$ cat src/rtl/vga_sync_decoder.sv
// vga_sync_decoder: recovers raster position from hsync/vsync and qualifies lock over whole frames.
// Optional VGA_DEC_STATS_EN adds last_h_period, last_v_lines and err_count.
module vga_sync_decoder #(
  parameter int H_DISPLAY   = 640,
  parameter int H_FRONT     = 16,
  parameter int H_SYNC      = 96,
  parameter int H_BACK      = 48,
  parameter int V_DISPLAY   = 480,
  parameter int V_BOTTOM    = 10,
  parameter int V_SYNC      = 2,
  parameter int V_TOP       = 33,
  parameter int LOCK_FRAMES = 2
) (
  input  logic       clk,
  input  logic       reset,
  input  logic       hsync_in,
  input  logic       vsync_in,
  output logic [9:0] hpos_rec,
  output logic [9:0] vpos_rec,
  output logic       display_on_rec,
  output logic       locked,
  output logic       frame_start,
  output logic       sync_err
`ifdef VGA_DEC_STATS_EN
  ,
  output logic [10:0] last_h_period,
  output logic [10:0] last_v_lines,
  output logic [7:0]  err_count
`endif
);
  localparam int H_TOTAL      = H_DISPLAY + H_FRONT + H_SYNC + H_BACK;
  localparam int V_TOTAL      = V_DISPLAY + V_BOTTOM + V_SYNC + V_TOP;
  localparam int H_SYNC_START = H_DISPLAY + H_FRONT;
  localparam int V_SYNC_START = V_DISPLAY + V_BOTTOM;
  typedef enum logic [1:0] {SEARCH, MEASURE, LOCKED} state_t;
  state_t      state;
  logic        hs_d, vs_d, bad, first_rise;
  logic [10:0] h_period, lines, lines_tot;
  logic [7:0]  good_frames;
  logic        h_rise, v_rise, h_wrap, line_bad, timeout, frame_ok, err_now;
  always_comb begin
    h_rise    = hsync_in & ~hs_d;
    v_rise    = vsync_in & ~vs_d;
    h_wrap    = ~h_rise && hpos_rec == 10'(H_TOTAL - 1);
    // the first rise after arming has no trustworthy reference period
    line_bad  = h_rise && h_period != 11'(H_TOTAL) && state != SEARCH && !(state == MEASURE && first_rise);
    timeout   = h_period >= 11'(2 * H_TOTAL);
    lines_tot = lines + 11'(h_rise);
    frame_ok  = lines_tot == 11'(V_TOTAL) && !bad && !line_bad;
    err_now   = state == LOCKED && (line_bad || timeout || (v_rise && !frame_ok));
  end
  assign locked         = state == LOCKED;
  assign display_on_rec = locked && hpos_rec < 10'(H_DISPLAY) && vpos_rec < 10'(V_DISPLAY);
  always_ff @(posedge clk) begin
    if (reset) begin
      state       <= SEARCH;
      hs_d        <= 1'b0;
      vs_d        <= 1'b0;
      hpos_rec    <= '0;
      vpos_rec    <= '0;
      h_period    <= '0;
      lines       <= '0;
      good_frames <= '0;
      bad         <= 1'b0;
      first_rise  <= 1'b0;
      frame_start <= 1'b0;
      sync_err    <= 1'b0;
    end else begin
      hs_d        <= hsync_in;
      vs_d        <= vsync_in;
      hpos_rec    <= h_rise ? 10'(H_SYNC_START) : hpos_rec == 10'(H_TOTAL - 1) ? '0 : hpos_rec + 10'd1;
      vpos_rec    <= v_rise ? 10'(V_SYNC_START) : !h_wrap ? vpos_rec : vpos_rec == 10'(V_TOTAL - 1) ? '0 : vpos_rec + 10'd1;
      h_period    <= h_rise ? 11'd1 : h_period == '1 ? h_period : h_period + 11'd1;
      lines       <= v_rise ? '0 : (h_rise && lines != '1) ? lines + 11'd1 : lines;
      bad         <= v_rise ? 1'b0 : bad | line_bad;
      frame_start <= locked && v_rise;
      sync_err    <= err_now;
      if (h_rise && state == MEASURE) first_rise <= 1'b0;
      case (state)
        SEARCH:
          if (v_rise) begin
            state       <= MEASURE;
            good_frames <= '0;
            first_rise  <= 1'b1;
          end
        MEASURE:
          if (timeout) state <= SEARCH;
          else if (v_rise) begin
            good_frames <= frame_ok ? good_frames + 8'd1 : '0;
            if (frame_ok && good_frames + 8'd1 == 8'(LOCK_FRAMES)) state <= LOCKED;
          end
        LOCKED:
          if (err_now) state <= SEARCH;
        default: state <= SEARCH;
      endcase
    end
  end
`ifdef VGA_DEC_STATS_EN
  always_ff @(posedge clk) begin
    if (reset) begin
      last_h_period <= '0;
      last_v_lines  <= '0;
      err_count     <= '0;
    end else begin
      if (h_rise) last_h_period <= h_period;
      if (v_rise) last_v_lines <= lines_tot;
      if (err_now && err_count != 8'hff) err_count <= err_count + 8'd1;
    end
  end
`endif
endmodule

$ cat config.mk
export PLATFORM = ihp-sg13g2
export DESIGN_NAME = vga_sync_decoder
export DESIGN_NICKNAME = d
export VERILOG_FILES = /design/src/rtl/vga_sync_decoder.sv
export SDC_FILE = /design/constraint.sdc
export NUM_CORES = 1
export LEC_CHECK = 0
export ABC_AREA = 0
export ABC_CLOCK_PERIOD_IN_PS = 1520
export BUFFER_PORTS_ARGS = -buffer_cell sg13g2_buf_2
export CORE_MARGIN = 25
export CORE_UTILIZATION = 50
export CTS_CLUSTER_SIZE = 6
export DETAILED_ROUTE_END_ITERATION = 10
export PLACE_DENSITY = 0.7
export SLEW_MARGIN = 20
export SYNTH_ARGS = -nofsm -noshare
export SYNTH_HDL_FRONTEND = slang
export SYNTH_SLANG_ARGS = --single-unit
$ cat constraint.sdc
create_clock -name clk -period 1.52 [get_ports clk]
set_input_delay 0.228 -clock clk [delete_from_list [all_inputs] [get_ports clk]]
set_output_delay 0.228 -clock clk [all_outputs]
set_load 0.02 [all_outputs]
==> metrics, run 1 <==
status finished with violations; failing checks fanout limit; Worst Path Buf+Inv 2; CTS tree built; Hold Path Depth 2; total CTS buffers 17; Worst R2R Start lines[3]$_SDFFE_PP0P_; routed len/inst 21.0 um; clock buffer depth 2; CP required 1.29 ns; CP top delay family simple AND/OR/NAND/NOR gates; first-pass GRT wire length approximately 17000 um; Max VDD drop 0.00728 V; syn_area_per_cell 15.9 um2; hold_ws 0.0655 ns; Skew-Pair Late Insertion Delay 0.32 ns; vias per inst 5.77; Top Ports 28; gr ovfl total 0; largest net degree at the start of global routing 17; top post-synthesis cells by area dfrbpq_1 49%, a21oi_1 6.0%, nand2_1 4.5%; pwr dens ~500 mW/mm2; Yosys cell types 28; DRT Pass-1 Iters 4; Slowest-stage cell, CP dfrbpq_1; Finish-stage setup viols 0; flop2flop setup slack ~0.13 ns; crit-path cells inv_1, nand2_1, nor2_1, and3_1, buf_2; Synth-to-Final Area Change 22.1%; final WL 10300 um; total of warnings raised by yosys 1; CP startpoint state[0]$_SDFFE_PP0P_; Synth area leader dfrbpq_1; Post-Syn Area 0.00577 mm2; Sum Neg Setup Slack 0 ns; 1st-iter DRT viols 186; vias 2837; htree depth 4; initial antenna violation count 0; layout net count around 490; worst-path fanout max 7; Clock Root Buffer buf_4; fin crit share 92.5%; WHS Endpoint vs_d$_SDFF_PP0_; ys flop type dfrbpq_1; Final Hold Fails 0; Max Transition Viols Final 0; top cells by count, synth 58 x dfrbpq_1, 38 x a21oi_1, 36 x nand2_1, 36 x nor2_1, 20 x nand4_1; dpl hpwl roughly 7800 um; worst min-delay path startpoint vsync_in; Period minus WS final 1.41 ns; Initial Utilization about half; Die W 157 um; DRC 0; Clock Pin Slew Worst Setup and Hold Paths 0.03 ns; CP startpoint kind flop; tap cells 0; reg2reg end good_frames[0]$_SDFFE_PP0P_; max-fanout violation count 1; clk_skew 0.00235 ns; register area share after synthesis 49.2%; total power draw 3.53 mW; Syn Inst Count 364; total track usage 6.12%; WP data arrival 1.18 ns; Core ar. 0.0113 mm2; Worst slew margin between 80% and 90%; Leakage 292 nW; Port Buffers 27; worst min-delay path category in -> reg; Die Area 0.0248 mm2; R2R depth 8; ratio of cells with drive above 1 in the final layout 11.4%; top cell type's share of synthesized area 49.2%; CP Capture Type output port; Sink Count 58; GP Congestion 0.527; vias in the first global route between 2000 and 3000; actual slew at the worst max-slew pin 0.256 ns; CP Class reg -> out; register bit total from synthesis 58; die height 157 um; row cnt 28; fmax 711 MHz; number of diodes 0; max-cap viol count 0; slowest stage delay, CP 0.23 ns; Post-DRT Antenna Nets 0; most common cell in the netlist dfrbpq_1; Filler cells 605
==> cells by family after synthesis <==
family / synth area share [%]
simple gates: 31.5
flops: 49.2
compound gates: 9.24
xor+xnor: 7.29
buf+inv: 2.33
mux: 0.314
other cells: 0.126
==> timing repair <==
action / in CTS / in global routing
gates resized for setup: 0 / 3
hold buffers: 0 / 0
setup endpoints to repair: 0 / 14
endpoints found under the hold margin: 0 / 0
setup buffers: 0 / 3
==> metrics by stage <==
stage	std cells	utilization, %	instance area (um2)	worst slack [ns]
finish	492	62.5	7050	0.114
CTS	489	62.0	7000	0.0546
global route	492	62.5	7050	-0.0107
floorplan	421	-	6190	0.0669
global placement	466	58.3	6570	0.0988
detailed placement	466	58.3	6570	0.0612
==> power by group <==
| part | switching [mW] | internal [mW] |
|---|---|---|
| logic | 0.0992 | 0.0526 |
| registers | 0.0248 | 2.10 |
| clock network | 0.451 | 0.802 |
| total | 0.575 | 2.96 |
==> cell type report <==
cell class	count	area, um2	area share, %
Clock buffer	17	392	5.56
Clock inverter	6	32.7	0.464
Inverter	14	76.2	1.08
Multi-Input combinational cell	283	2810	39.8
Sequential cell	58	2840	40.3
Tie cell	58	421	5.97
Timing Repair Buffer	56	475	6.75
==> how the worst max path moves through the flow <==
stage | to | slack, ns | depth (start not counted)
2_1_floorplan | vpos_rec[9]$_SDFFE_PP0P_ | 0.07 | 6
3_3_place_gp | good_frames[2]$_SDFFE_PP0P_ | 0.1 | 7
3_5_place_dp | vpos_rec[9]$_SDFFE_PP0P_ | 0.06 | 6
4_1_cts | vpos_rec[9]$_SDFFE_PP0P_ | 0.05 | 6
5_1_grt | good_frames[0]$_SDFFE_PP0P_ | -0.01 | 8
6_report | display_on_rec | 0.11 | 5
==> state kept, by name, summed over array words and instances (netlist names), 2 cells and up <==
signal	flops
hpos_rec	10
lines	11
good_frames	8
state	2
h_period	11
vpos_rec	10
==> cell usage in the layout (no fill, tap or decap) <==
master     n
buf_1     24
dfrbpq_1  58
and3_1     8
a22oi_1    1
xnor2_1   14
buf_8     16
or3_1      4
nor2b_1   11
and2_1     8
a221oi_1   2
nand2b_1  11
xor2_1    15
nand2_1   35
nor2_2     1
tiehi     58
nand4_1   20
buf_2     30
and4_1     5
nand3b_1   2
inv_1     20
nor3_1    18
a21oi_1   38
nor2_1    35
buf_4      3
nor4_1     7
a21o_1     1
nor4_2     4
o21ai_1   15
nand3_1   19
or2_1      6
nand2_2    2
mux2_1     1
==> routing by layer <==
metal / global-route usage [%] / up-vias / wire length (um)
Metal1: - / 1522 / -
Metal2: 16.1 / 1244 / 5440
Metal3: 9.18 / 71 / 4500
Metal4: 0 / 0 / 375
Metal5: 0 / - / 0
Note: power is estimated with default switching activity, not from simulation.
==> run 2: changes to the inputs <==
- ABC_CLOCK_PERIOD_IN_PS: 1520 -> 1320
- clock period: 1.52 -> 1.32 ns (I/O delays scaled with it)
==> run 2 against run 1 <==
Net effect:
- the flow finishes with violations (fanout limit, setup timing)
- wire length is 3.8% higher
- utilization rose by 4.6 points
- clock-buffer cell count rose by 9
- critical path type is now reg -> reg
- largest cell class is now multi-input combinational cells
- largest power group unchanged
==> metrics, run 2 (same netlist as run 1, synthesis figures left out) <==
fmax 749 MHz; Skew-Pair Late Insertion Delay 0.34 ns (+0.02 ns); number of diodes 0 (unchanged); pwr dens 556 mW/mm2 (+11%); Post-DRT Antenna Nets 0 (unchanged); clock buffer depth 2 (unchanged); dpl hpwl 8010 um (+2.3%); largest net degree at the start of global routing 17 (unchanged); vias per inst 5.50 (-4.6%); GRT Max-Usage Layer Metal2; Initial Utilization 51.2% (unchanged); final worst slack -0.0153 ns (-0.130 ns); RSZ-0062 raised after global routing true; Filler cells 574 (-5.1%); vias 3009 (+6.1%); max-fanout violation count 1 (unchanged); WP data arrival 1.53 ns (+0.35 ns); Max VDD drop 0.00734 V (+0.91%); CP Capture Type flop; dpl ws -0.0898 ns (-0.151 ns); tap cells 0 (unchanged); fin area 0.00756 mm2 (+7.3%); clk_skew 0.00988 ns (+0.00753 ns); most frequent cells in the layout 75 x buf_1, 58 x tiehi, 51 x dfrbpq_1; vias in the first global route 2967 (+6.7%); Clock Root Buffer buf_4; Layout Utilization 67.1% (+4.6 points); total CTS buffers 17 (unchanged); Sink Count 58 (unchanged); Slowest-stage cell, CP mux2_1; gr ovfl total 0 (unchanged); Worst Path Buf+Inv 2 (unchanged); Worst slew margin 88.7% (-1.0 points); row cnt 28 (unchanged); worst-path fanout max 8 (+1); first-pass GRT wire length 17300 um (+0.68%); Metal2 wire length 5770 um (+5.9%); actual slew at the worst max-slew pin 0.282 ns (+0.0258 ns); GR Util Metal4 0.188% (+0.19 points); Synth-to-Final Area Change 31.0%; fin crit share 101%; Final Hold Fails 0 (unchanged); max-cap viol count 0 (unchanged); Port Buffers 27 (unchanged); CP Class reg -> reg; Die W 157 um (unchanged); Sum Neg Setup Slack -0.0205 ns (-0.0205 ns); Top Ports 28 (unchanged); Cell Area, Placed 0.00684 mm2 (+4.1%); failing checks fanout limit, setup timing; Post-Place Cells 501 (+7.5%); routed len/inst 19.6 um (-6.6%); commonest non-fill, non-tap cell in the layout buf_1; final cell count without fillers 547 (+11%); die height 157 um (unchanged); GP Congestion 0.525 (-0.36%); Clock Pin Slew Worst Setup and Hold Paths 0.03 ns (about the same); grt Metal3 use 9.30% (+0.12 points); CP top delay family simple AND/OR/NAND/NOR gates; Leakage 268 nW (-8.5%); total track usage 6.17% (+0.053 points); 1st-iter DRT viols 141 (-24%); flop2flop setup slack -0.02 ns (-0.15 ns); Die Area 0.0248 mm2 (unchanged); CP startpoint kind flop; CP required 1.52 ns (+0.23 ns); worst min-delay path category in -> reg; Core ar. 0.0113 mm2 (unchanged); Max Transition Viols Final 0 (unchanged); Metal2 Resource Use GR 16.0% (-0.094 points); initial antenna violation count 0 (unchanged); CTS tree built; ratio of cells with drive above 1 in the final layout 14.6% (+3.2 points); Finish-stage setup viols 3 (+3); DRC 0 (unchanged); Metal3 wire len 4540 um (+0.91%); htree depth 4 (unchanged); crit-path cells nand3_1, buf_2, nor3_2, mux2_1, nor4_2, buf_4, nand4_1, a21oi_1; status finished with violations; Metal4 routed WL 407 um (+8.5%); slowest stage delay, CP 0.21 ns (-0.02 ns); final WL 10700 um (+3.8%); Period minus WS final around 1.3 ns; biggest regs h_period: 11 flops, lines: 11 flops; layout net count 538 (+9.3%); DRT Pass-1 Iters 4 (unchanged)
==> run 2: cell types whose count changed in the layout (fill, tap and decap cells not counted), moves of 4 or more <==
cell,change
nor3_1,-4
dfrbpq_2,+7
dfrbpq_1,-7
nor3_2,+4
buf_1,+51
==> run 2: power by group <==
| group | internal [mW] | switching (mW) |
|---|---|---|
| registers | 2.42 | 0.0235 |
| clock network | 1.00 | 0.557 |
| logic | 0.0706 | 0.124 |
==> run 2: worst paths after layout <==
kind | startpoint | to | depth (start not counted)
min | hsync_in | hs_d$_SDFF_PP0_ | 2
max reg2reg | lines[3]$_SDFFE_PP0P_ | good_frames[0]$_SDFFE_PP0P_ | 8
min reg2reg | first_rise$_SDFF_PP0_ | first_rise$_SDFF_PP0_ | 2
max | lines[3]$_SDFFE_PP0P_ | good_frames[0]$_SDFFE_PP0P_ | 8
==> run 2: metrics by stage <==
step	hold WS [ns]	power, mW
after CTS	0.0143	4.22
after floorplan	0.288	2.58
after global placement	0.304	2.65
final	0.0286	4.20
after detailed placement	0.319	2.66
after global routing	0.0109	4.35
==> run 2: timing repair <==
item / in CTS / in global routing
endpoints found under the hold margin: 0 / 1
hold buffers: 0 / 1
endpoints found under the setup margin: 18 / 27
setup buffers: 5 / 9
pin swaps: 5 / 16
resized for setup: 7 / 14
==> run 2: metal layers <==
layer   part of all wire, %  up-vias
Metal1                    -     1623
Metal5                    0        -
Metal4                  3.8        0
Metal3                   42       69
Metal2                   54     1317
==> run 2: layout make-up <==
type | instances | area, um2 | share of cell area, %
multi-input combinational | 283 | 2900 | 38.3
sequential | 58 | 2850 | 37.7
timing repair buffer | 102 | 824 | 10.9
clock buffer | 26 | 457 | 6.05
tie | 58 | 421 | 5.57
inverter | 14 | 78.0 | 1.03
clock inverter | 6 | 32.7 | 0.432
==> run 3: changes to the inputs <==
- ABC_CLOCK_PERIOD_IN_PS: 1320 -> 1220
- CORE_UTILIZATION: 50 -> 36
- CTS_BUF_LIST: unset -> sg13g2_buf_4
- PLACE_DENSITY: 0.7 -> unset
- clock period: 1.32 -> 1.22 ns (I/O delays scaled with it)
==> run 3 against run 2 <==
Net effect:
- the run still ends with fanout limit, setup timing unresolved
- register-to-register slack lost 0.05 ns
- utilization shrank 18 points
- critical path type unchanged
- via count grew 3.3%
- total power shrank 6.6%
- worst hold slack gained 0.031 ns
- largest cell class unchanged
- wire length grew 6.8%
- combinational power grew 21%
- clock power shrank 33%
==> metrics, run 3 (same netlist as run 1, synthesis figures left out) <==
status finished with violations; failing checks fanout limit, setup timing; max-cap viol count 0 (unchanged); Max Transition Viols Final 0 (unchanged); max-fanout violation count 1 (unchanged); gr ovfl total 0 (unchanged); CTS tree built; Post-Place Cells 521 (+4.0%); htree depth 4 (unchanged); RSZ-0062 raised after global routing true; area of the multi-input gates 0.00294 mm2 (+1.7%); slowest stage delay, CP 0.19 ns (-0.02 ns); Worst R2R Start hpos_rec[0]$_SDFF_PP0_; flop2flop setup slack -0.07 ns (-0.05 ns); Worst slew margin 91.4% (+2.6 points); Die W 177 um (+12%); Port Buffers 27 (unchanged); fmax 778 MHz (+3.8%); reg2reg end vpos_rec[8]$_SDFFE_PP0P_; final WL 11400 um (+6.8%); fin crit share 105% (+4.3 points); Clock Pin Slew Worst Setup and Hold Paths 0.04 ns (about the same); final worst slack -0.0662 ns (-0.0508 ns); Synth-to-Final Area Change 33.5%; Core ar. 0.0157 mm2 (+39%); ratio of cells with drive above 1 in the final layout 20.3% (+5.7 points); vias 3108 (+3.3%); CP startpoint kind flop; total track usage 5.08% (-1.1 points); Logic pwr share 6.0% (+1.4 points); Cell Area, Placed 0.00703 mm2 (+2.8%); register area 0.00286 mm2 (+0.25%); Net Sw Power 0.678 mW (-3.8%); biggest regs h_period: 11 flops, lines: 11 flops; Clock Root Buffer buf_4; Finish-stage setup viols 16 (+13); worst min-delay path category in -> reg; vias in the first global route 3037 (+2.4%); Skew-Pair Late Insertion Delay 0.29 ns (-0.05 ns); Period minus WS final 1.29 ns (-0.0492 ns); initial antenna violation count 0 (unchanged); die height 177 um (+12%); Sink Count 58 (unchanged); row cnt 33 (+18%); CP Capture Type flop; fin area 0.00771 mm2 (+1.9%); Filler cells 959 (+67%); Layout Utilization 49.1% (-18 points); routed len/inst 20.2 um (+3.1%); worst-path fanout max 5 (-3); largest net degree at the start of global routing 17 (unchanged); vias per inst 5.48 (-0.35%); number of diodes 0 (unchanged); DRT Pass-1 Iters 4 (unchanged); Leakage 525 nW (+96%); WP data arrival 1.44 ns (-0.09 ns); CP required 1.37 ns (-0.15 ns); crit-path cells and4_1, nand4_1, nor4_2, buf_2, nand4_1, xor2_1, a21oi_1; layout net count 559 (+3.9%); Die Area 0.0312 mm2 (+26%); Switching Share 17.3% (+0.50 points); commonest non-fill, non-tap cell in the layout buf_1; CP Class reg -> reg; Post-DRT Antenna Nets 0 (unchanged); most frequent cells in the layout 67 x buf_1, 58 x tiehi, 49 x buf_2; Hold Path Depth 2 (unchanged); Top cell by count, worst path nand4_1; tap cells 0 (unchanged); R2R depth 7 (-1); first-pass GRT wire length 18200 um (+5.5%); Max VDD drop 0.00558 V (-24%); Top Ports 28 (unchanged); GP Congestion 0.517 (-1.6%); clk_skew 0.00986 ns (-0.0000221 ns); Final Hold Fails 0 (unchanged); final cell count without fillers 567 (+3.7%); DRC 0 (unchanged); pwr dens 509 mW/mm2 (-8.3%); clock buffer depth 2 (unchanged); WHS Endpoint vs_d$_SDFF_PP0_; clock power share 26.7% (-10 points); internal power 3.25 mW (-7.1%); worst min-delay path startpoint vsync_in; Initial Utilization 36.8% (-14 points); actual slew at the worst max-slew pin 0.217 ns (-0.0656 ns); dpl hpwl 8530 um (+6.5%); Slowest-stage cell, CP dfrbpq_2; total CTS buffers 17 (unchanged); Sequential Power Share 67.3% (+9.0 points); 1st-iter DRT viols 227 (+61%)
run 3: changes by cell type in the layout (fill, tap and decap cells not counted), moves of 2 or more:
cell / delta
a21oi_2: +6
buf_1: -8
buf_4: +17
nor2_2: +2
nor2_1: -2
buf_2: +16
buf_8: -12
inv_1: +8
a21oi_1: -6
dfrbpq_2: +4
dfrbpq_1: -4
run 3: metrics by stage:
stage                     TNS (ns)  worst slack, ns  total power [mW]  hold WS (ns)
final                       -0.594          -0.0662              3.93        0.0600
after global placement      -0.316          -0.0462              2.88         0.308
after floorplan              -1.60           -0.171              2.80         0.273
after detailed placement    -0.851          -0.0826              2.88         0.321
after CTS                   -0.388          -0.0563              3.95        0.0504
after global routing         -2.75           -0.172              4.07        0.0381
run 3: repair_timing:
action / CTS / global route
setup buffers: 1 / 16
gates resized for setup: 14 / 38
endpoints found under the hold margin: 0 / 0
endpoints found under the setup margin: 21 / 33
pin swaps: 11 / 27
hold buffers: 0 / 0
run 3: power groups by stage:
stage	Clock (mW)	Sequential [mW]	Combinational (mW)
after global routing	1.16	2.64	0.264
after floorplan	0	2.69	0.111
after detailed placement	0	2.67	0.218
after global placement	0	2.67	0.214
after CTS	1.08	2.64	0.226
final	1.05	2.64	0.235
run 3: worst max-delay path by stage:
stage	startpoint	end	cells past startpoint
after floorplan	hpos_rec[0]$_SDFF_PP0_	vpos_rec[9]$_SDFFE_PP0P_	6
after global placement	hsync_in	good_frames[0]$_SDFFE_PP0P_	8
after detailed placement	hsync_in	good_frames[0]$_SDFFE_PP0P_	8
after CTS	hpos_rec[2]$_SDFF_PP0_	vpos_rec[8]$_SDFFE_PP0P_	7
after global routing	lines[2]$_SDFFE_PP0P_	good_frames[4]$_SDFFE_PP0P_	8
final	hpos_rec[0]$_SDFF_PP0_	vpos_rec[8]$_SDFFE_PP0P_	7
run 3: routing by layer:
layer / global-route usage, % / wire, um
Metal2: 13.1 / 6170
Metal3: 7.65 / 4880
Metal4: 0.144 / 399
Metal5: 0 / 0
run 3: area by class of cell:
class	count	share of cell area (%)
tie	58	5.46
timing repair buffer	123	13.9
multi-input combinational	283	38.2
sequential	58	37.1
clock inverter	14	0.989
clock buffer	17	3.20
inverter	14	1.15
run 3: worst max-delay path: cells and delay by family (launching register included):
| kind | cells | cell delay, ns |
|---|---|---|
| buf+inv | 1 | 0.14 |
| simple gates | 4 | 0.61 |
| xor+xnor | 1 | 0.13 |
| flops | 1 | 0.19 |
| compound gates | 1 | 0.09 |
